Note: the PDK is modified. The flow below ran on ASAP7 with modified .lib files, in which the cells' delays, pin capacitances and power were randomly rescaled. The results are therefore not those of the original ASAP7. The other PDK files (.lef, .gds, wire RC) are unchanged.

$ cat src/rtl/uart_tx_arb_pkg.sv
// Shared types and defaults for the uart_tx arbiter.
package uart_tx_arb_pkg;

  localparam int unsigned NReqDefault  = 4;
  localparam int unsigned DataWDefault = 8;

  typedef enum logic [1:0] {
    StIdle     = 2'd0,
    StStart    = 2'd1,
    StWaitDone = 2'd2
  } arb_state_e;

  // Index base+off, wrapped once into [0, n); callers keep base < n and off < n.
  function automatic int unsigned rr_index(int unsigned base, int unsigned off, int unsigned n);
    int unsigned s;
    s = base + off;
    return (s >= n) ? (s - n) : s;
  endfunction

endpackage

$ cat src/rtl/uart_tx_arb_pick.sv
// Combinational winner selection for uart_tx_arbiter.
// Default: round-robin search starting at ptr, wrapping NREQ-1 -> 0.
// With UART_TX_ARB_FIXED_PRIO_EN defined: fixed priority, lowest index wins, ptr ignored.
module uart_tx_arb_pick
  import uart_tx_arb_pkg::*;
#(
  parameter int unsigned NREQ = NReqDefault
) (
  input  logic [NREQ-1:0]         req_valid,
  input  logic [$clog2(NREQ)-1:0] ptr,
  output logic [$clog2(NREQ)-1:0] winner,
  output logic                    found
);

  localparam int unsigned IdxW = $clog2(NREQ);

  logic [IdxW-1:0] base;

`ifdef UART_TX_ARB_FIXED_PRIO_EN
  assign base = '0;
`else
  assign base = ptr;
`endif

  // Walk offsets from farthest to nearest so the nearest valid requester wins.
  always_comb begin
    winner = '0;
    found  = 1'b0;
    for (int i = NREQ - 1; i >= 0; i--) begin
      if (req_valid[rr_index(32'(base), unsigned'(i), NREQ)]) begin
        winner = IdxW'(rr_index(32'(base), unsigned'(i), NREQ));
        found  = 1'b1;
      end
    end
  end

endmodule

$ cat src/rtl/uart_tx_arbiter.sv
// Shares one uart_tx between NREQ requesters. The uart_tx itself sits beside this block.
// Optional build macro: UART_TX_ARB_FIXED_PRIO_EN selects fixed priority (lowest index wins)
// instead of round-robin; ports and FSM are identical in both builds.
module uart_tx_arbiter
  import uart_tx_arb_pkg::*;
#(
  parameter int unsigned NREQ   = NReqDefault,
  parameter int unsigned DATA_W = DataWDefault
) (
  input  logic                     clk,
  input  logic                     reset,
  input  logic [NREQ-1:0]          req_valid,
  input  logic [NREQ*DATA_W-1:0]   req_data,
  output logic [NREQ-1:0]          req_ready,
  output logic                     tx_start,
  output logic [DATA_W-1:0]        tx_data,
  input  logic                     tx_busy,
  output logic [$clog2(NREQ)-1:0]  grant_id,
  output logic                     arb_busy
);

  localparam int unsigned IdxW = $clog2(NREQ);

  arb_state_e        state_q;
  logic [IdxW-1:0]   ptr_q;
  logic [IdxW-1:0]   winner;
  logic              found;
  logic              grant;
  logic [NREQ-1:0]   req_ready_q;
  logic              tx_start_q;
  logic [DATA_W-1:0] tx_data_q;
  logic [IdxW-1:0]   grant_id_q;

  uart_tx_arb_pick #(
    .NREQ (NREQ)
  ) u_pick (
    .req_valid (req_valid),
    .ptr       (ptr_q),
    .winner    (winner),
    .found     (found)
  );

  // Requests are only looked at in IDLE while the transmitter is free.
  assign grant = (state_q == StIdle) && found && !tx_busy;

`ifdef UART_TX_ARB_FIXED_PRIO_EN
  assign ptr_q = '0;
`else
  // Round-robin pointer: one past the last winner, modulo NREQ.
  always_ff @(posedge clk) begin
    if (reset) begin
      ptr_q <= '0;
    end else if (grant) begin
      ptr_q <= (winner == IdxW'(NREQ - 1)) ? '0 : winner + 1'b1;
    end
  end
`endif

  // Arbiter FSM with registered handshake and uart_tx drive outputs.
  always_ff @(posedge clk) begin
    if (reset) begin
      state_q     <= StIdle;
      req_ready_q <= '0;
      tx_start_q  <= 1'b0;
      tx_data_q   <= '0;
      grant_id_q  <= '0;
    end else begin
      req_ready_q <= '0;
      unique case (state_q)
        StIdle: begin
          if (grant) begin
            tx_data_q           <= req_data[winner*DATA_W +: DATA_W];
            grant_id_q          <= winner;
            req_ready_q[winner] <= 1'b1;
            tx_start_q          <= 1'b1;
            state_q             <= StStart;
          end
        end
        StStart: begin
          if (tx_busy) begin
            tx_start_q <= 1'b0;
            state_q    <= StWaitDone;
          end
        end
        StWaitDone: begin
          if (!tx_busy) begin
            state_q <= StIdle;
          end
        end
        default: begin
          tx_start_q <= 1'b0;
          state_q    <= StIdle;
        end
      endcase
    end
  end

  assign req_ready = req_ready_q;
  assign tx_start  = tx_start_q;
  assign tx_data   = tx_data_q;
  assign grant_id  = grant_id_q;
  assign arb_busy  = (state_q != StIdle);

endmodule

$ cat config.mk
export PLATFORM = asap7
export DESIGN_NAME = uart_tx_arbiter
export DESIGN_NICKNAME = d
export VERILOG_FILES = /design/src/rtl/uart_tx_arb_pkg.sv /design/src/rtl/uart_tx_arb_pick.sv /design/src/rtl/uart_tx_arbiter.sv
export SDC_FILE = /design/constraint.sdc
export NUM_CORES = 1
export LEC_CHECK = 0
export ABC_CLOCK_PERIOD_IN_PS = 140
export BC_NLDM_LIB_FILES = /design/modified/asap7sc7p5t_AO_RVT_FF_nldm_211120.lib /design/modified/asap7sc7p5t_INVBUF_RVT_FF_nldm_220122.lib /design/modified/asap7sc7p5t_OA_RVT_FF_nldm_211120.lib /design/modified/asap7sc7p5t_SIMPLE_RVT_FF_nldm_211120.lib /design/modified/asap7sc7p5t_SEQ_RVT_FF_nldm_220123.lib
export BUFFER_PORTS_ARGS = -buffer_cell BUFx2_ASAP7_75t_R
export CAP_MARGIN = 40
export CORE_ASPECT_RATIO = 0.9
export CORE_MARGIN = 1.5
export CORE_UTILIZATION = 30
export CORNER = BC
export DETAILED_ROUTE_END_ITERATION = 12
export PLACE_DENSITY = 0.52
export SLEW_MARGIN = 20
export SYNTH_ARGS = -nofsm -noshare
export SYNTH_HDL_FRONTEND = slang
export SYNTH_HIERARCHICAL = 1
export SYNTH_MINIMUM_KEEP_SIZE = 0
export SYNTH_SLANG_ARGS = --single-unit
$ cat constraint.sdc
# times in ps, capacitances in fF
create_clock -name clk -period 140 [get_ports clk]
set_input_delay 14 -clock clk [delete_from_list [all_inputs] [get_ports clk]]
set_output_delay 14 -clock clk [all_outputs]
set_load 1 [all_outputs]
$ cat asap7_excerpts/config.mk
# Some lines of asap7/config.mk
# A value set with ?= is a default, which the design's own settings replace.
export DONT_USE_CELLS          = *x1p*_ASAP7* *xp*_ASAP7*
export DONT_USE_CELLS          += SDF* ICG*
export IO_PLACER_H             ?= M4
export IO_PLACER_V             ?= M5
export MIN_ROUTING_LAYER       ?= M2
export MIN_CLK_ROUTING_LAYER   ?= M4
export MAX_ROUTING_LAYER       ?= M7
$ cat asap7_excerpts/tech.lef
# Some lines of asap7/lef/asap7_tech_1x_201209.lef
LAYER M2
  TYPE ROUTING ;
  DIRECTION HORIZONTAL ;
  WIDTH 0.018 ;
  PITCH 0.045 0.036 ;
END M2
LAYER M3
  TYPE ROUTING ;
  DIRECTION VERTICAL ;
  PITCH 0.036 ;
  WIDTH 0.018 ;
END M3
LAYER M4
  TYPE ROUTING ;
  DIRECTION HORIZONTAL ;
  PITCH 0.048 ;
  WIDTH 0.024 ;
END M4
LAYER M5
  TYPE ROUTING ;
  DIRECTION VERTICAL ;
  PITCH 0.048 ;
  WIDTH 0.024 ;
END M5
LAYER M6
  TYPE ROUTING ;
  DIRECTION HORIZONTAL ;
  PITCH 0.064 ;
  WIDTH 0.032 ;
END M6
LAYER M7
  TYPE ROUTING ;
  DIRECTION VERTICAL ;
  PITCH 0.064 ;
  WIDTH 0.032 ;
  TYPE ROUTING ;
  DIRECTION VERTICAL ;
END M7
# Some lines of asap7/lef/asap7sc7p5t_28_R_1x_220121a.lef
SITE asap7sc7p5t
  CLASS CORE ;
  SIZE 0.054 BY 0.270 ;
END asap7sc7p5t
$ cat asap7_excerpts/setRC.tcl
# Some lines of asap7/setRC.tcl
# kohm/um and fF/um, for estimates until the routed wires are extracted.
set_layer_rc -layer M2 -resistance 4.62311E-02 -capacitance 1.84542E-01
set_layer_rc -layer M3 -resistance 3.63251E-02 -capacitance 1.53955E-01
set_layer_rc -layer M4 -resistance 2.03083E-02 -capacitance 1.89434E-01
set_layer_rc -layer M5 -resistance 1.93005E-02 -capacitance 1.71593E-01
set_layer_rc -layer M6 -resistance 1.18619E-02 -capacitance 1.76146E-01
set_layer_rc -layer M7 -resistance 1.25311E-02 -capacitance 1.47030E-01
set_wire_rc -signal -resistance 3.23151E-02 -capacitance 1.73323E-01
set_wire_rc -clock -resistance 5.13971E-02 -capacitance 1.44549E-01
$ cat asap7_excerpts/modified/cells.lib
/* Modified .lib (not the original ASAP7 values) */
/* Excerpt of the modified library that the flow read. It holds, for a selection of cell families,
   the type with the most total area after synthesis of run 1. It also covers part of the worst
   setup path after synthesis of run 1. Delay tables are given for some arcs of that path, cut to
   the rows and columns near its slews and loads. Of an arc's conditions, only those that set its
   delay on the path are kept. Further tables are examples, with their first few index points only.
   All files have the units and conditions of the first. Everything else is left out. */
/* /design/modified/asap7sc7p5t_AO_RVT_FF_nldm_211120.lib (modified) */
library (asap7sc7p5t_AO_RVT_FF_nldm_211120) {
  delay_model : table_lookup;
  capacitive_load_unit (1,ff);
  leakage_power_unit : "1pW";
  time_unit : "1ps";
  voltage_unit : "1V";
  nom_voltage : 0.77;
  lu_table_template (delay_template_7x7_x1) {
    variable_1 : input_net_transition;
    variable_2 : total_output_net_capacitance;
  }
  cell (AO21x1_ASAP7_75t_R) {
    area : 0.08748;
    leakage_power () {
      value : 188.635;
    }
    pin (Y) {
      direction : output;
      function : "(A1 * A2) + (B)";
      max_capacitance : 46.08;
      timing () {
        related_pin : "A2";
        timing_sense : positive_unate;
        timing_type : combinational;
        cell_fall (delay_template_7x7_x1) {
          index_1 ("5, 10");
          index_2 ("0.72, 1.44");
          values ( \
            "9.32914, 10.8269", \
            "10.2774, 11.7694" \
          );
        }
      }
    }
    pin (A1) {
      direction : input;
      capacitance : 0.638608;
    }
    pin (A2) {
      direction : input;
      capacitance : 0.653198;
    }
    pin (B) {
      direction : input;
      capacitance : 0.653497;
    }
  }
  cell (AO32x1_ASAP7_75t_R) {
    area : 0.11664;
    pin (Y) {
      direction : output;
      function : "(A1 * A2 * A3) + (B1 * B2)";
      max_capacitance : 46.08;
      timing () {
        related_pin : "B1";
        timing_sense : positive_unate;
        timing_type : combinational;
        when : "(A1 * A2 * !A3 * B2)";
        cell_rise (delay_template_7x7_x1) {
          index_1 ("5, 10");
          index_2 ("0.72, 1.44");
          values ( \
            "11.6147, 13.533", \
            "12.643, 14.5573" \
          );
        }
      }
    }
    pin (A1) {
      direction : input;
      capacitance : 0.572611;
    }
    pin (A2) {
      direction : input;
      capacitance : 0.483829;
    }
    pin (A3) {
      direction : input;
      capacitance : 0.532971;
    }
    pin (B1) {
      direction : input;
      capacitance : 0.500486;
    }
    pin (B2) {
      direction : input;
      capacitance : 0.456382;
    }
  }
}
/* /design/modified/asap7sc7p5t_INVBUF_RVT_FF_nldm_220122.lib (modified) */
library (asap7sc7p5t_INVBUF_RVT_FF_nldm_211120) {
  lu_table_template (delay_template_7x7_x1) {
    variable_1 : input_net_transition;
    variable_2 : total_output_net_capacitance;
  }
  power_lut_template (power_template_7x7_x1) {
    variable_1 : input_transition_time;
    variable_2 : total_output_net_capacitance;
  }
  cell (BUFx2_ASAP7_75t_R) {
    area : 0.0729;
    leakage_power () {
      value : 159.171;
    }
    pin (Y) {
      direction : output;
      function : "A";
      max_capacitance : 92.16;
    }
    pin (A) {
      direction : input;
      capacitance : 0.669369;
    }
  }
  cell (BUFx3_ASAP7_75t_R) {
    area : 0.08748;
    pin (Y) {
      direction : output;
      function : "A";
      max_capacitance : 92.16;
      timing () {
        related_pin : "A";
        timing_sense : positive_unate;
        timing_type : combinational;
        cell_fall (delay_template_7x7_x1) {
          index_1 ("10, 20");
          index_2 ("5.76, 11.52");
          values ( \
            "15.0316, 19.0153", \
            "17.5927, 21.587" \
          );
        }
      }
    }
    pin (A) {
      direction : input;
      capacitance : 0.804475;
    }
  }
  cell (INVx1_ASAP7_75t_R) {
    area : 0.04374;
    leakage_power () {
      value : 64.2539;
    }
    pin (Y) {
      direction : output;
      function : "!A";
      max_capacitance : 46.08;
      timing () {
        related_pin : "A";
        timing_sense : negative_unate;
        timing_type : combinational;
        cell_rise (delay_template_7x7_x1) {
          index_1 ("10, 20, 40");
          index_2 ("5.76, 11.52, 23.04");
          values ( \
            "13.7277, 23.9833, 44.4592", \
            "16.101, 26.324, 46.7522", \
            "20.8138, 31.1989, 51.7088" \
          );
        }
      }
      internal_power () {
        related_pin : "A";
        rise_power (power_template_7x7_x1) {
          index_1 ("5, 10, 20");
          index_2 ("0.72, 1.44");
          values ( \
            "0.215437, 0.221881", \
            "0.207429, 0.211307", \
            "0.210226, 0.211742" \
          );
        }
      }
    }
    pin (A) {
      direction : input;
      capacitance : 0.642693;
    }
  }
}
/* /design/modified/asap7sc7p5t_OA_RVT_FF_nldm_211120.lib (modified) */
library (asap7sc7p5t_OA_RVT_FF_nldm_211120) {
  lu_table_template (delay_template_7x7_x1) {
    variable_1 : input_net_transition;
    variable_2 : total_output_net_capacitance;
  }
  power_lut_template (power_template_7x7_x1) {
    variable_1 : input_transition_time;
    variable_2 : total_output_net_capacitance;
  }
  cell (OA211x2_ASAP7_75t_R) {
    area : 0.11664;
    leakage_power () {
      value : 247.208;
    }
    pin (Y) {
      direction : output;
      function : "(A1 * B * C) + (A2 * B * C)";
      max_capacitance : 92.16;
      internal_power () {
        related_pin : "C";
        when : "(!A1 * A2 * B)";
        rise_power (power_template_7x7_x1) {
          index_1 ("5, 10");
          index_2 ("1.44, 2.88, 5.76");
          values ( \
            "0.198334, 0.203519, 0.211499", \
            "0.196495, 0.201504, 0.209553" \
          );
        }
      }
    }
    pin (A1) {
      direction : input;
      capacitance : 0.519519;
    }
    pin (A2) {
      direction : input;
      capacitance : 0.547602;
    }
    pin (B) {
      direction : input;
      capacitance : 0.419536;
    }
    pin (C) {
      direction : input;
      capacitance : 0.429371;
    }
  }
  cell (OAI21x1_ASAP7_75t_R) {
    area : 0.11664;
    pin (Y) {
      direction : output;
      function : "(!A1 * !A2) + (!B)";
      max_capacitance : 46.08;
      timing () {
        related_pin : "A1";
        timing_sense : negative_unate;
        timing_type : combinational;
        cell_fall (delay_template_7x7_x1) {
          index_1 ("20, 40, 80");
          index_2 ("0.72, 1.44");
          values ( \
            "4.31187, 5.40882", \
            "5.11296, 6.50564", \
            "5.98813, 7.81538" \
          );
        }
      }
    }
    pin (A1) {
      direction : input;
      capacitance : 1.18964;
    }
    pin (A2) {
      direction : input;
      capacitance : 1.03576;
    }
    pin (B) {
      direction : input;
      capacitance : 1.32373;
    }
  }
}
/* /design/modified/asap7sc7p5t_SIMPLE_RVT_FF_nldm_211120.lib (modified) */
library (asap7sc7p5t_SIMPLE_RVT_FF_nldm_250407) {
  lu_table_template (delay_template_7x7) {
    variable_1 : input_net_transition;
    variable_2 : total_output_net_capacitance;
  }
  cell (AND3x2_ASAP7_75t_R) {
    area : 0.10206;
    cell_leakage_power : 121.175;
    leakage_power () {
      value : 121.175;
    }
    pin (Y) {
      direction : output;
      function : "(A * B * C)";
      max_capacitance : 92.16;
      timing () {
        related_pin : "A";
        timing_sense : positive_unate;
        timing_type : combinational;
        cell_rise (delay_template_7x7) {
          index_1 ("5, 10, 20");
          index_2 ("1.44, 2.88");
          values ( \
            "14.2494, 16.3575", \
            "15.1804, 17.2888", \
            "17.1825, 19.2787" \
          );
        }
      }
    }
    pin (A) {
      direction : input;
      capacitance : 0.680291;
    }
    pin (B) {
      direction : input;
      capacitance : 0.636828;
    }
    pin (C) {
      direction : input;
      capacitance : 0.671339;
    }
  }
  cell (NAND2x1_ASAP7_75t_R) {
    area : 0.08748;
    cell_leakage_power : 154.078;
    leakage_power () {
      value : 154.078;
    }
    pin (Y) {
      direction : output;
      function : "(!A) + (!B)";
      max_capacitance : 46.08;
      timing () {
        related_pin : "A";
        timing_sense : negative_unate;
        timing_type : combinational;
        cell_rise (delay_template_7x7) {
          index_1 ("5, 10");
          index_2 ("0.72, 1.44, 2.88");
          values ( \
            "4.73051, 5.95189, 8.32607", \
            "5.73033, 6.959, 9.34935" \
          );
        }
      }
    }
    pin (A) {
      direction : input;
      capacitance : 1.02503;
    }
    pin (B) {
      direction : input;
      capacitance : 1.02652;
    }
  }
  cell (NOR2x1_ASAP7_75t_R) {
    area : 0.08748;
    cell_leakage_power : 81.6538;
    leakage_power () {
      value : 81.6538;
    }
    pin (Y) {
      direction : output;
      function : "(!A * !B)";
      max_capacitance : 46.08;
      timing () {
        related_pin : "A";
        timing_sense : negative_unate;
        timing_type : combinational;
        cell_rise (delay_template_7x7) {
          index_1 ("5, 10, 20");
          index_2 ("0.72, 1.44");
          values ( \
            "4.73646, 6.05516", \
            "5.58723, 6.94802", \
            "6.68329, 8.30574" \
          );
        }
      }
    }
    pin (A) {
      direction : input;
      capacitance : 1.14391;
    }
    pin (B) {
      direction : input;
      capacitance : 1.1594;
    }
  }
  cell (OR3x1_ASAP7_75t_R) {
    area : 0.08748;
    cell_leakage_power : 172.552;
    leakage_power () {
      value : 172.552;
    }
    pin (Y) {
      direction : output;
      function : "(A) + (B) + (C)";
      max_capacitance : 46.08;
      timing () {
        related_pin : "A";
        timing_sense : positive_unate;
        timing_type : combinational;
        cell_rise (delay_template_7x7) {
          index_1 ("5, 10");
          index_2 ("0.72, 1.44, 2.88");
          values ( \
            "5.09262, 6.15371, 8.14256", \
            "5.81002, 6.87245, 8.86513" \
          );
        }
      }
    }
    pin (A) {
      direction : input;
      capacitance : 0.889025;
    }
    pin (B) {
      direction : input;
      capacitance : 0.833934;
    }
    pin (C) {
      direction : input;
      capacitance : 0.878924;
    }
  }
  cell (XNOR2x2_ASAP7_75t_R) {
    area : 0.16038;
    cell_leakage_power : 243.897;
    leakage_power () {
      value : 243.897;
    }
    pin (Y) {
      direction : output;
      function : "(A * B) + (!A * !B)";
      max_capacitance : 92.16;
      timing () {
        related_pin : "A";
        timing_sense : non_unate;
        timing_type : combinational;
        cell_rise (delay_template_7x7) {
          index_1 ("5, 10");
          index_2 ("1.44, 2.88, 5.76");
          values ( \
            "10.3676, 11.5014, 13.5367", \
            "10.9453, 12.0817, 14.1151" \
          );
        }
      }
    }
    pin (A) {
      direction : input;
      capacitance : 1.01731;
    }
    pin (B) {
      direction : input;
      capacitance : 0.95348;
    }
  }
}
/* /design/modified/asap7sc7p5t_SEQ_RVT_FF_nldm_220123.lib (modified) */
library (asap7sc7p5t_SEQ_RVT_FF_nldm_220123) {
  lu_table_template (delay_template_7x7) {
    variable_1 : input_net_transition;
    variable_2 : total_output_net_capacitance;
  }
  power_lut_template (passive_power_template_7x1) {
    variable_1 : input_transition_time;
  }
  cell (DFFHQNx1_ASAP7_75t_R) {
    area : 0.2916;
    leakage_power () {
      value : 250.159;
    }
    pin (QN) {
      direction : output;
      function : "IQN";
      max_capacitance : 46.08;
      timing () {
        related_pin : "CLK";
        timing_sense : non_unate;
        timing_type : rising_edge;
        cell_rise (delay_template_7x7) {
          index_1 ("5, 10");
          index_2 ("0.72, 1.44");
          values ( \
            "20.2529, 22.2517", \
            "21.1967, 23.1716" \
          );
        }
      }
    }
    pin (CLK) {
      direction : input;
      capacitance : 0.50113;
      internal_power () {
        when : "(!D * !QN)";
        fall_power (passive_power_template_7x1) {
          index_1 ("5, 10");
          values ( \
            "0.642345, 0.63716" \
          );
        }
      }
    }
    pin (D) {
      direction : input;
      capacitance : 0.596496;
    }
    ff (IQN,IQNN) {
      clocked_on : "CLK";
      next_state : "!D";
    }
  }
}
The following results are with the modified .lib, not the original.
Word-level counts from Yosys, hierarchy flattened
Cells that the tools add are included.

word-level totals
  input bits = 39
  bits in registers = 19
  bits in writable memories = 0
  memories = 0
  output and inout port bits = 16
  memory bits (read-only) = 0
  logic and storage cells = 74
  bits in latches = 0

cells by class
  add/subtract/negate cells = 8
  order comparisons = 10
  bitwise operators = 3
  reductions and logical operators = 10
  muxes and demuxes = 30
  shift-type cells = 1
  equal/unequal tests = 6
  multipliers = 0
  div/mod/pow operators = 0

operator list
  kind                                                                 count
  less-than comparator 32 x 3 -> 1 bit (second input constant)         4
  2-to-1 mux 32 bit                                                    4
  greater-or-equal comparator 32 x 3 -> 1 bit (second input constant)  3
  subtractor 32 x 3 -> 32 bit (second input constant)                  3
  variable part select 32 x 6 -> 8 bit                                 1
  2-to-1 mux 2 bit                                                     8
  2-to-1 mux 1 bit                                                     11
  binary-select mux 1 bit (select 2 bit)                               4
  adder 2 x 2 -> 3 bit (second input constant)                         2
  inequality test 2 bit (second input constant)                        3
  one-hot mux 2 bit (3 select lines)                                   1
  AND reduction 3 bit                                                  2
  equality test 2 bit (second input constant)                          2
  subtractor 2 x 3 -> 4 bit (second input constant)                    1
  adder 2 x 1 -> 3 bit (second input constant)                         1
  greater-or-equal comparator 2 x 3 -> 1 bit (second input constant)   1
  logical AND 1 bit                                                    3
  less-than comparator 2 x 3 -> 1 bit (second input constant)          1
  NOT 1 bit                                                            3
  one-hot mux 1 bit (3 select lines)                                   1
  OR reduction 3 bit                                                   1
  adder 2 x 1 -> 2 bit (second input constant)                         1
  demux 1 bit (select 2 bit)                                           1
  equality test 2 x 1 -> 1 bit (second input constant)                 1
  other kinds (5)                                                      5

Logic depth before layout (Yosys ltp)
Gate-level depths: netlist of run 1.

  depth after elaboration = 13
  gate-level depth with buffers = 9
  depth with buffers taken out = 9

Cells and area by module
Netlist of run 1, hierarchy kept.

modules (own cells, without submodules)
  module            instances  seq. area each (um^2)  cells each  area an instance (um^2)
  uart_tx_arbiter   1          5.540                  140         15.907
  uart_tx_arb_pick  1          0.000                  14          1.254

Worst setup path after synthesis of run 1
Ideal clock, no wire load.

  kind = reg2reg
  start = register ptr_q[1]
  end = register tx_data_q[5], in the netlist tx_data[5]
  arrival = 117.2 ps
  setup time = 9.1 ps
  period minus slack after synthesis = 126.3 ps
  required time = 130.9 ps
  path buffers = 1
  setup slack = 13.7 ps
  stages on the path, launching flop included = 10
  cells stage by stage = DFFHQNx1 > INVx1 > OAI21x1 > AO32x1 > AOI21x1 > BUFx3 > INVx1 > OAI21x1 > AO21x1 > OAI21x1

on the way
  elaborated cells between the ends (all ways) = 35
  those cells by class = add/sub: 7; order compare: 4; shift: 1; mux: 20; reduce/logical: 3

RTL lines
  item                                                                                        RTL line                text
  start, declared                                                                             uart_tx_arbiter.sv:25   logic [IdxW-1:0] ptr_q;
  start signal, assigned                                                                      uart_tx_arbiter.sv:54   ptr_q <= (winner == IdxW'(NREQ - 1)) ? '0 : winner + 1'b1;
  adder 2 x 2 -> 3 bit                                                                        uart_tx_arb_pkg.sv:16   s = base + off;
  subtractor 32 x 3 -> 32 bit or greater-or-equal comparator 32 x 3 -> 1 bit (tied branches)  uart_tx_arb_pkg.sv:17   return (s >= n) ? (s - n) : s;
  2-to-1 mux 32 bit                                                                           uart_tx_arb_pkg.sv:17
  binary-select mux 1 bit (select 2 bit)                                                      uart_tx_arb_pick.sv:30  if (req_valid[rr_index(32'(base), unsigned'(i), NREQ)]) begin
  2-to-1 mux 1 bit (not written as such)                                                      uart_tx_arb_pick.sv:30
  2-to-1 mux 2 bit (3 in series)                                                              uart_tx_arb_pick.sv:30
  2-to-1 mux 2 bit (*)                                                                        uart_tx_arb_pick.sv:30
  via winner[0]                                                                               uart_tx_arbiter.sv:26   logic [IdxW-1:0] winner;
  variable part select 32 x 6 -> 8 bit (*)                                                    uart_tx_arbiter.sv:72   tx_data_q <= req_data[winner*DATA_W +: DATA_W];
  end signal, assigned                                                                        uart_tx_arbiter.sv:72
  end, declared                                                                               uart_tx_arbiter.sv:31   logic [DATA_W-1:0] tx_data_q;

Mark *: on every way through the listed nets, which the timed path passes. The rest lies on a longest branch. The select of a mux whose other input is x is not followed.
A chain may end at the register's enable or synchronous reset.

Worst setup path in the final report of run 1
  start = register ptr_q[1]
  end = register tx_data_q[6], in the netlist tx_data[6]

The elaborated chain is that of the path after synthesis.

The excerpt's cells in the synthesized netlist of run 1
instances and area
  cell type                      count  area (um^2)
  DFFHQNx1                       19     5.540
  OA211x2                        16     1.866
  OAI21x1                        16     1.866
  INVx1                          37     1.618
  NAND2x1                        16     1.400
  AO21x1                         9      0.787
  OR3x1                          7      0.612
  AND3x2                         3      0.306
  BUFx2                          4      0.292
  XNOR2x2                        1      0.160
  AO32x1                         1      0.117
  BUFx3                          1      0.087
  NOR2x1                         1      0.087
  types not in the excerpt (11)  23     2.420
  all cells                      154    17.161

Worst setup path after synthesis of run 1, arc by arc
Ideal clock, no wire load.

launch
  kind = reg2reg
  launch clock arrival = 0.0 ps

arc by arc
  cell type  pins       edges         input transition (ps)  fanout  load capacitance (fF)  cell delay (ps)  output arrival (ps)
  DFFHQNx1   CLK to QN  rise to rise  0.0                    1       0.64                   19.1             19.1
  INVx1      A to Y     rise to fall  7.3                    7       6.17                   12.3             31.4
  OAI21x1    A1 to Y    fall to rise  21.4                   1       0.50                   6.4              37.7
  AO32x1     B1 to Y    rise to rise  7.3                    1       1.28                   13.6             51.3
  AOI21x1    B to Y     rise to fall  9.0                    5       4.13                   8.8              60.1
  BUFx3      A to Y     fall to fall  15.7                   10      9.37                   19.0             79.1
  INVx1      A to Y     fall to rise  15.5                   7       7.77                   18.6             97.7
  OAI21x1    A1 to Y    rise to fall  32.7                   1       0.65                   4.7              102.4
  AO21x1     A2 to Y    fall to fall  5.9                    1       1.18                   10.4             112.8
  OAI21x1    A1 to Y    fall to rise  6.5                    1       0.60                   4.4              117.2

end of the path
  arrival = 117.2 ps
  required time = 130.9 ps
  setup slack = 13.7 ps

The following results are with the modified .lib, not the original.
==> results.sh, run 1 <==
export IMPL_layout_setup_ws_ps=11.8
export IMPL_place_detailed_hpwl_um=324
export IMPL_clock_sinks=19
export IMPL_mostFrequentLayoutCells="BUFx2 (59), INVx1 (37), DFFHQNx1 (19)"
export IMPL_final_common_cell="BUFx2"
export IMPL_synthCells=154
export IMPL_fmax_mhz=7800
export IMPL_cpMostUsedCell="OAI21x1"
export IMPL_synth_seq_area_share=0.323
export IMPL_rsz0062_at_grt="false"
export IMPL_die_area_um2=112
export IMPL_areaGrowthSynthToFinish_pct=33.0
export IMPL_hold_buffers=2
export IMPL_routed_wire_length_per_instance_um=1.44
export IMPL_p_leak_nw=25.4
export IMPL_cap_violations=0
export IMPL_fillers=317
export IMPL_routabilityCongestion=0.502
export IMPL_coreArea_um2=55.7
export IMPL_die_h_um=10.2
export IMPL_fin_crit_sh=0.916
export IMPL_finalClockSkew_ps=2.09
export IMPL_hp_class="in -> reg"
export IMPL_cts_tree="built"
export IMPL_avgViaCountPerCell=5.32
export IMPL_crit_fanout=19
export IMPL_cts_buffers_inserted=3
export IMPL_path_buf_inv=3
export IMPL_critPathLaunchType="register"
export IMPL_maxSlewHeadroom=0.881
export IMPL_worst_pin_slew_ps=38.1
export IMPL_synthArstFlopShare=0
export IMPL_run_status="complete, no violations"
export IMPL_grt_pass1_wl_um=627
export IMPL_setup_viol=0
export IMPL_finalHoldViolations=0
export IMPL_clock_latency_ps=28
export IMPL_syn_num_nets=193
export IMPL_final_layout_size_suffix_gt1_frac=0.458
export IMPL_htree_levels=1
export IMPL_firstDrtPassIters=2
export IMPL_regArea_um2=5.54
export IMPL_worstSetupPathType="reg -> reg"
export IMPL_end_kind="register"
export IMPL_crit_arrival_ps=151
export IMPL_cts_repair_resized=0
export IMPL_ys_ff_latch=19
export IMPL_antennaDiodeCount=0
export IMPL_ys_warnings_count=33
export IMPL_path_delay_family="compound AO/OA/AOI/OAI gates"
export IMPL_grt_start_max_net_pins=20
export IMPL_die_w_um=11.0
export IMPL_finalSetupTns_ps=0
export IMPL_finalMaxSlewViolations=0
export IMPL_dpl_worst_slack_ps=12.0
export IMPL_cp_slowest_cell="DFFHQNx1"
export IMPL_multiInputGateArea_um2=9.10
export IMPL_ir_drop_uv=5280
export IMPL_power_density_nw_per_um2=24900
export IMPL_ys_types=24
export IMPL_antenna_left=0
export IMPL_wirelength_um=381
export IMPL_grt_usage=0.0426
export IMPL_period_needed_ps=128
export IMPL_netlist_area_um2=17.2
export IMPL_post_route_drc_count=0
export IMPL_start_util=0.308
export IMPL_root_buffer="BUFx2"
export IMPL_gr_total_overflow=0
export IMPL_vias=1405
export IMPL_final_nets=252
export IMPL_critPathRequiredTime_ps=163
export IMPL_drt_iter0_markers=12
export IMPL_rows=26
export IMPL_cts_buffer_depth=2
export IMPL_max_stage_delay_ps=23
export IMPL_grt_pass1_vias=1347
export IMPL_synth_avg_cell_area_um2=0.111
export IMPL_ios=55
export IMPL_synth_top_flop_cell="DFFHQNx1"
export IMPL_post_cts_setup_buffers=0
export IMPL_path_clk_slew_ps=21
export IMPL_numPortBuffers=54
export IMPL_crit_chain="INVx1 -> OAI21x1 -> AO32x1 -> AOI21x1 -> BUFx6f -> INVx1 -> OAI21x1 -> AO21x1 -> OAI21x1"
-- per-layer routing --
layer,global-route usage,vias to the layer above,wire length (um)
M1,-,615,-
M2,0.0957,688,160
M3,0.0660,77,142
M4,0.0263,25,48
M5,0.0229,0,30
M6,0,0,0
M7,0,-,0
-- registers in the layout (all words and copies together) (netlist names) --
name,count
tx_data,8
req_ready,4
tx_start,1
ptr_q,2
grant_id,2
state_q,2
-- cell usage after synthesis (2+ instances only) --
| cell | count | share of area |
|---|---|---|
| OR4x1 | 3 | 0.018 |
| OA211x2 | 16 | 0.11 |
| AND2x2 | 2 | 0.010 |
| OR2x2 | 6 | 0.031 |
| AO21x1 | 9 | 0.046 |
| AND3x2 | 3 | 0.018 |
| AND3x1 | 2 | 0.010 |
| DFFHQNx1 | 19 | 0.32 |
| OR3x1 | 7 | 0.036 |
| NAND2x1 | 16 | 0.082 |
| AOI21x1 | 3 | 0.020 |
| INVx2 | 2 | 0.0068 |
| OAI21x1 | 16 | 0.11 |
| INVx1 | 37 | 0.094 |
| BUFx2 | 4 | 0.017 |
-- path summary, 6_finish.rpt --
| kind | from | to | slack [ps] | cells past startpoint |
|---|---|---|---|---|
| min reg2reg | tx_data[1]$_SDFFE_PP0P_ | tx_data[1]$_SDFFE_PP0P_ | 24 | 2 |
| min | req_data[24] | tx_data[0]$_SDFFE_PP0P_ | 3 | 4 |
| max reg2reg | ptr_q[1]$_SDFFE_PP0P_ | tx_data[6]$_SDFFE_PP0P_ | 12 | 9 |
| max | ptr_q[1]$_SDFFE_PP0P_ | tx_data[6]$_SDFFE_PP0P_ | 12 | 9 |
-- metrics by stage --
step	util	instances	area [um^2]	hold WS (ps)	power, mW
final	0.410	264	22.8	3.04	0.568
after global routing	0.410	264	22.8	1.96	0.589
after CTS	0.410	264	22.8	2.62	0.572
after detailed placement	0.401	258	22.3	23.3	0.456
after global placement	0.401	258	22.3	23.5	0.456
after floorplan	-	154	17.2	14.5	0.400
-- worst reg2reg max path: stages, from the launching register on --
cell and delay (ps):
DFFHQNx1 23, INVx1 13, OAI21x1 7, AO32x1 14
AOI21x1 7, BUFx6f 16, INVx1 22, OAI21x1 6
AO21x1 11, OAI21x1 5
-- cell families (layout without fill, tap and decap cells) --
family	after synthesis	in the layout	synth area share
flops	19	19	0.323
xor+xnor	2	2	0.0187
compound gates	46	46	0.297
buf+inv	46	104	0.147
simple gates	41	41	0.215
-- report_power, final --
| group | total (mW) | leakage (nW) | switching, mW | internal (mW) |
|---|---|---|---|---|
| Sequential | 0.210 | 5.12 | 0.00872 | 0.202 |
| Clock | 0.119 | 0.478 | 0.0663 | 0.0529 |
| Combinational | 0.238 | 19.8 | 0.114 | 0.124 |
| Total | 0.568 | 25.4 | 0.189 | 0.379 |
-- final cells by class --
class / instances / share of cell area
clock buffer: 4 / 0.0160
inverter: 39 / 0.0760
multi-input combinational: 89 / 0.398
sequential: 19 / 0.243
tap: 52 / 0.0664
timing repair buffer: 61 / 0.201
(Power assumes the default switching activity.)
==> inputs of run 2 (changes only) <==
- ABC_CLOCK_PERIOD_IN_PS: 140 -> 118
- clock period: 140 -> 118 ps (I/O delays scaled with it)
The following results are with the modified .lib, not the original.
==> run 2 against run 1 <==
The flow now finishes with violations (negative setup slack). Combinational power rose by 30%. Clock skew is 0.11 ps lower. Fmax increased by 5.7%. Global-route usage increased by 0.23 points.
==> results.sh, run 2 (same netlist as run 1, synthesis figures left out) <==
export IMPL_grt_start_max_net_pins=17
export IMPL_grt_util_m2=0.0913
export IMPL_clock_sinks=19
export IMPL_timing_rr_start="ptr_q[1]$_SDFFE_PP0P_"
export IMPL_place_inst=265
export IMPL_die_area_um2=112
export IMPL_firstDrtPassIters=2
export IMPL_cts_tree="built"
export IMPL_cts_buffers_inserted=3
export IMPL_start_util=0.308
export IMPL_crit_start="ptr_q[1]$_SDFFE_PP0P_"
export IMPL_cp_slowest_cell="DFFHQNx1"
export IMPL_wirelength_um=393
export IMPL_p_leak_nw=27.5
export IMPL_final_common_cell="BUFx2"
export IMPL_final_layout_size_suffix_gt1_frac=0.504
export IMPL_grt_pass1_vias=1415
export IMPL_max_stage_delay_ps=24
export IMPL_finalMaxSlewViolations=0
export IMPL_path_clk_slew_ps=21
export IMPL_run_status="complete, but fails checks"
export IMPL_finalClockSkew_ps=1.98
export IMPL_vias=1433
export IMPL_grt_usage=0.0449
export IMPL_routed_wire_length_per_instance_um=1.41
export IMPL_wirelength_m2_um=154
export IMPL_wl_m3_um=157
export IMPL_ir_drop_uv=6420
export IMPL_crit_arrival_ps=145
export IMPL_maxSlewHeadroom=0.892
export IMPL_avgViaCountPerCell=5.15
export IMPL_antennaDiodeCount=0
export IMPL_place_detailed_hpwl_um=328
export IMPL_fillers=327
export IMPL_drt_iter0_markers=19
export IMPL_post_route_drc_count=0
export IMPL_numPortBuffers=54
export IMPL_setup_viol=7
export IMPL_violations="negative setup slack"
export IMPL_gr_max_usage_layer="M2"
export IMPL_multiInputGateArea_um2=9.10
export IMPL_fin_crit_sh=1.03
export IMPL_worst_pin_slew_ps=34.5
export IMPL_critPathRequiredTime_ps=142
export IMPL_routed_wl_m4_um=56
export IMPL_layout_setup_ws_ps=-3.28
export IMPL_coreArea_um2=55.7
export IMPL_finalHoldViolations=0
export IMPL_rsz0062_at_grt="true"
export IMPL_crit_chain="INVx2 -> OAI21x1 -> AO32x1 -> AOI21x1 -> BUFx6f -> NAND2x1 -> OA211x2 -> AO21x1 -> OAI21x1"
export IMPL_gr_total_overflow=0
export IMPL_m4_usage=0.0320
export IMPL_grt_use_m3=0.0774
export IMPL_rows=26
export IMPL_cap_violations=0
export IMPL_fmax_mhz=8250
export IMPL_end_kind="register"
export IMPL_hp_class="in -> reg"
export IMPL_critPathLaunchType="register"
export IMPL_final_cells=278
export IMPL_mostFrequentLayoutCells="BUFx2 (64), INVx1 (34), DFFHQNx1 (19)"
export IMPL_hp_start="req_data[26]"
export IMPL_routabilityCongestion=0.512
export IMPL_clock_latency_ps=28
export IMPL_crit_fanout=16
export IMPL_cpMostUsedCell="OAI21x1"
export IMPL_die_h_um=10.2
export IMPL_grt_pass1_wl_um=651
export IMPL_cts_buffer_depth=2
export IMPL_power_density_nw_per_um2=29000
export IMPL_largest_register_ffs=8
export IMPL_antenna_left=0
export IMPL_ios=55
export IMPL_die_w_um=11.0
export IMPL_htree_levels=1
export IMPL_worstSetupPathType="reg -> reg"
export IMPL_regArea_um2=5.54
export IMPL_areaGrowthSynthToFinish_pct=40.7
export IMPL_period_needed_ps=121
export IMPL_dpl_worst_slack_ps=-5.26
export IMPL_root_buffer="BUFx2"
export IMPL_final_nets=266
==> run 2: cell count changes in the layout (fill, tap and decap cells not counted), sizes merged <==
| cell | change |
|---|---|
| BUF | +14 |
==> run 2: final cells by class <==
cell class,instances,area share
multi-input combinational,89,0.377
timing repair buffer,75,0.242
sequential,19,0.229
inverter,39,0.0737
tap,52,0.0628
clock buffer,4,0.0151
==> run 2: power by group <==
group,total (mW),switching (mW),internal [mW]
sequential,0.248,0.00904,0.239
combinational,0.310,0.142,0.167
clock,0.143,0.0801,0.0627
total,0.701,0.232,0.469
==> run 2: per-stage QoR <==
step / hold slack, ps / area [um^2] / util / total power, mW / setup TNS [ps]
finish: 0.562 / 24.1 / 0.433 / 0.701 / -13.6
global route: 0.0305 / 24.1 / 0.433 / 0.727 / -47.1
CTS: 0.0137 / 23.8 / 0.427 / 0.699 / -13.0
detailed placement: 23.5 / 23.0 / 0.412 / 0.554 / -40.0
global placement: 23.5 / 23.0 / 0.412 / 0.555 / -32.6
floorplan: 12.3 / 17.3 / - / 0.479 / -4.73
==> run 2: what timing repair did <==
item,CTS,global route
pin swaps,2,0
hold buffers,6,1
resized for setup,2,1
hold endpoints to repair,6,1
setup endpoints to repair,8,9
setup buffers,0,2
==> run 2: final timing paths <==
| kind | endpoint | slack [ps] | depth (start not counted) |
|---|---|---|---|
| worst min register to register | tx_data[4]$_SDFFE_PP0P_ | 23 | 2 |
| worst min-delay path | tx_data[2]$_SDFFE_PP0P_ | 0.6 | 4 |
| worst max-delay path | tx_data[6]$_SDFFE_PP0P_ | -3 | 9 |
| worst max register to register | tx_data[6]$_SDFFE_PP0P_ | -3 | 9 |
==> run 2: per-layer routing <==
| layer | vias to the layer above | part of all wire |
|---|---|---|
| M7 | - | 0 |
| M6 | 0 | 0 |
| M5 | 2 | 0.061 |
| M4 | 24 | 0.14 |
| M3 | 80 | 0.40 |
| M2 | 684 | 0.39 |
| M1 | 643 | - |
==> run 2: worst max-delay path: cells and delay by family, from the launching register on <==
family          cells  cell delay, ps
simple gates        1               4
buf+inv             2              25
flops               1              24
compound gates      6              60
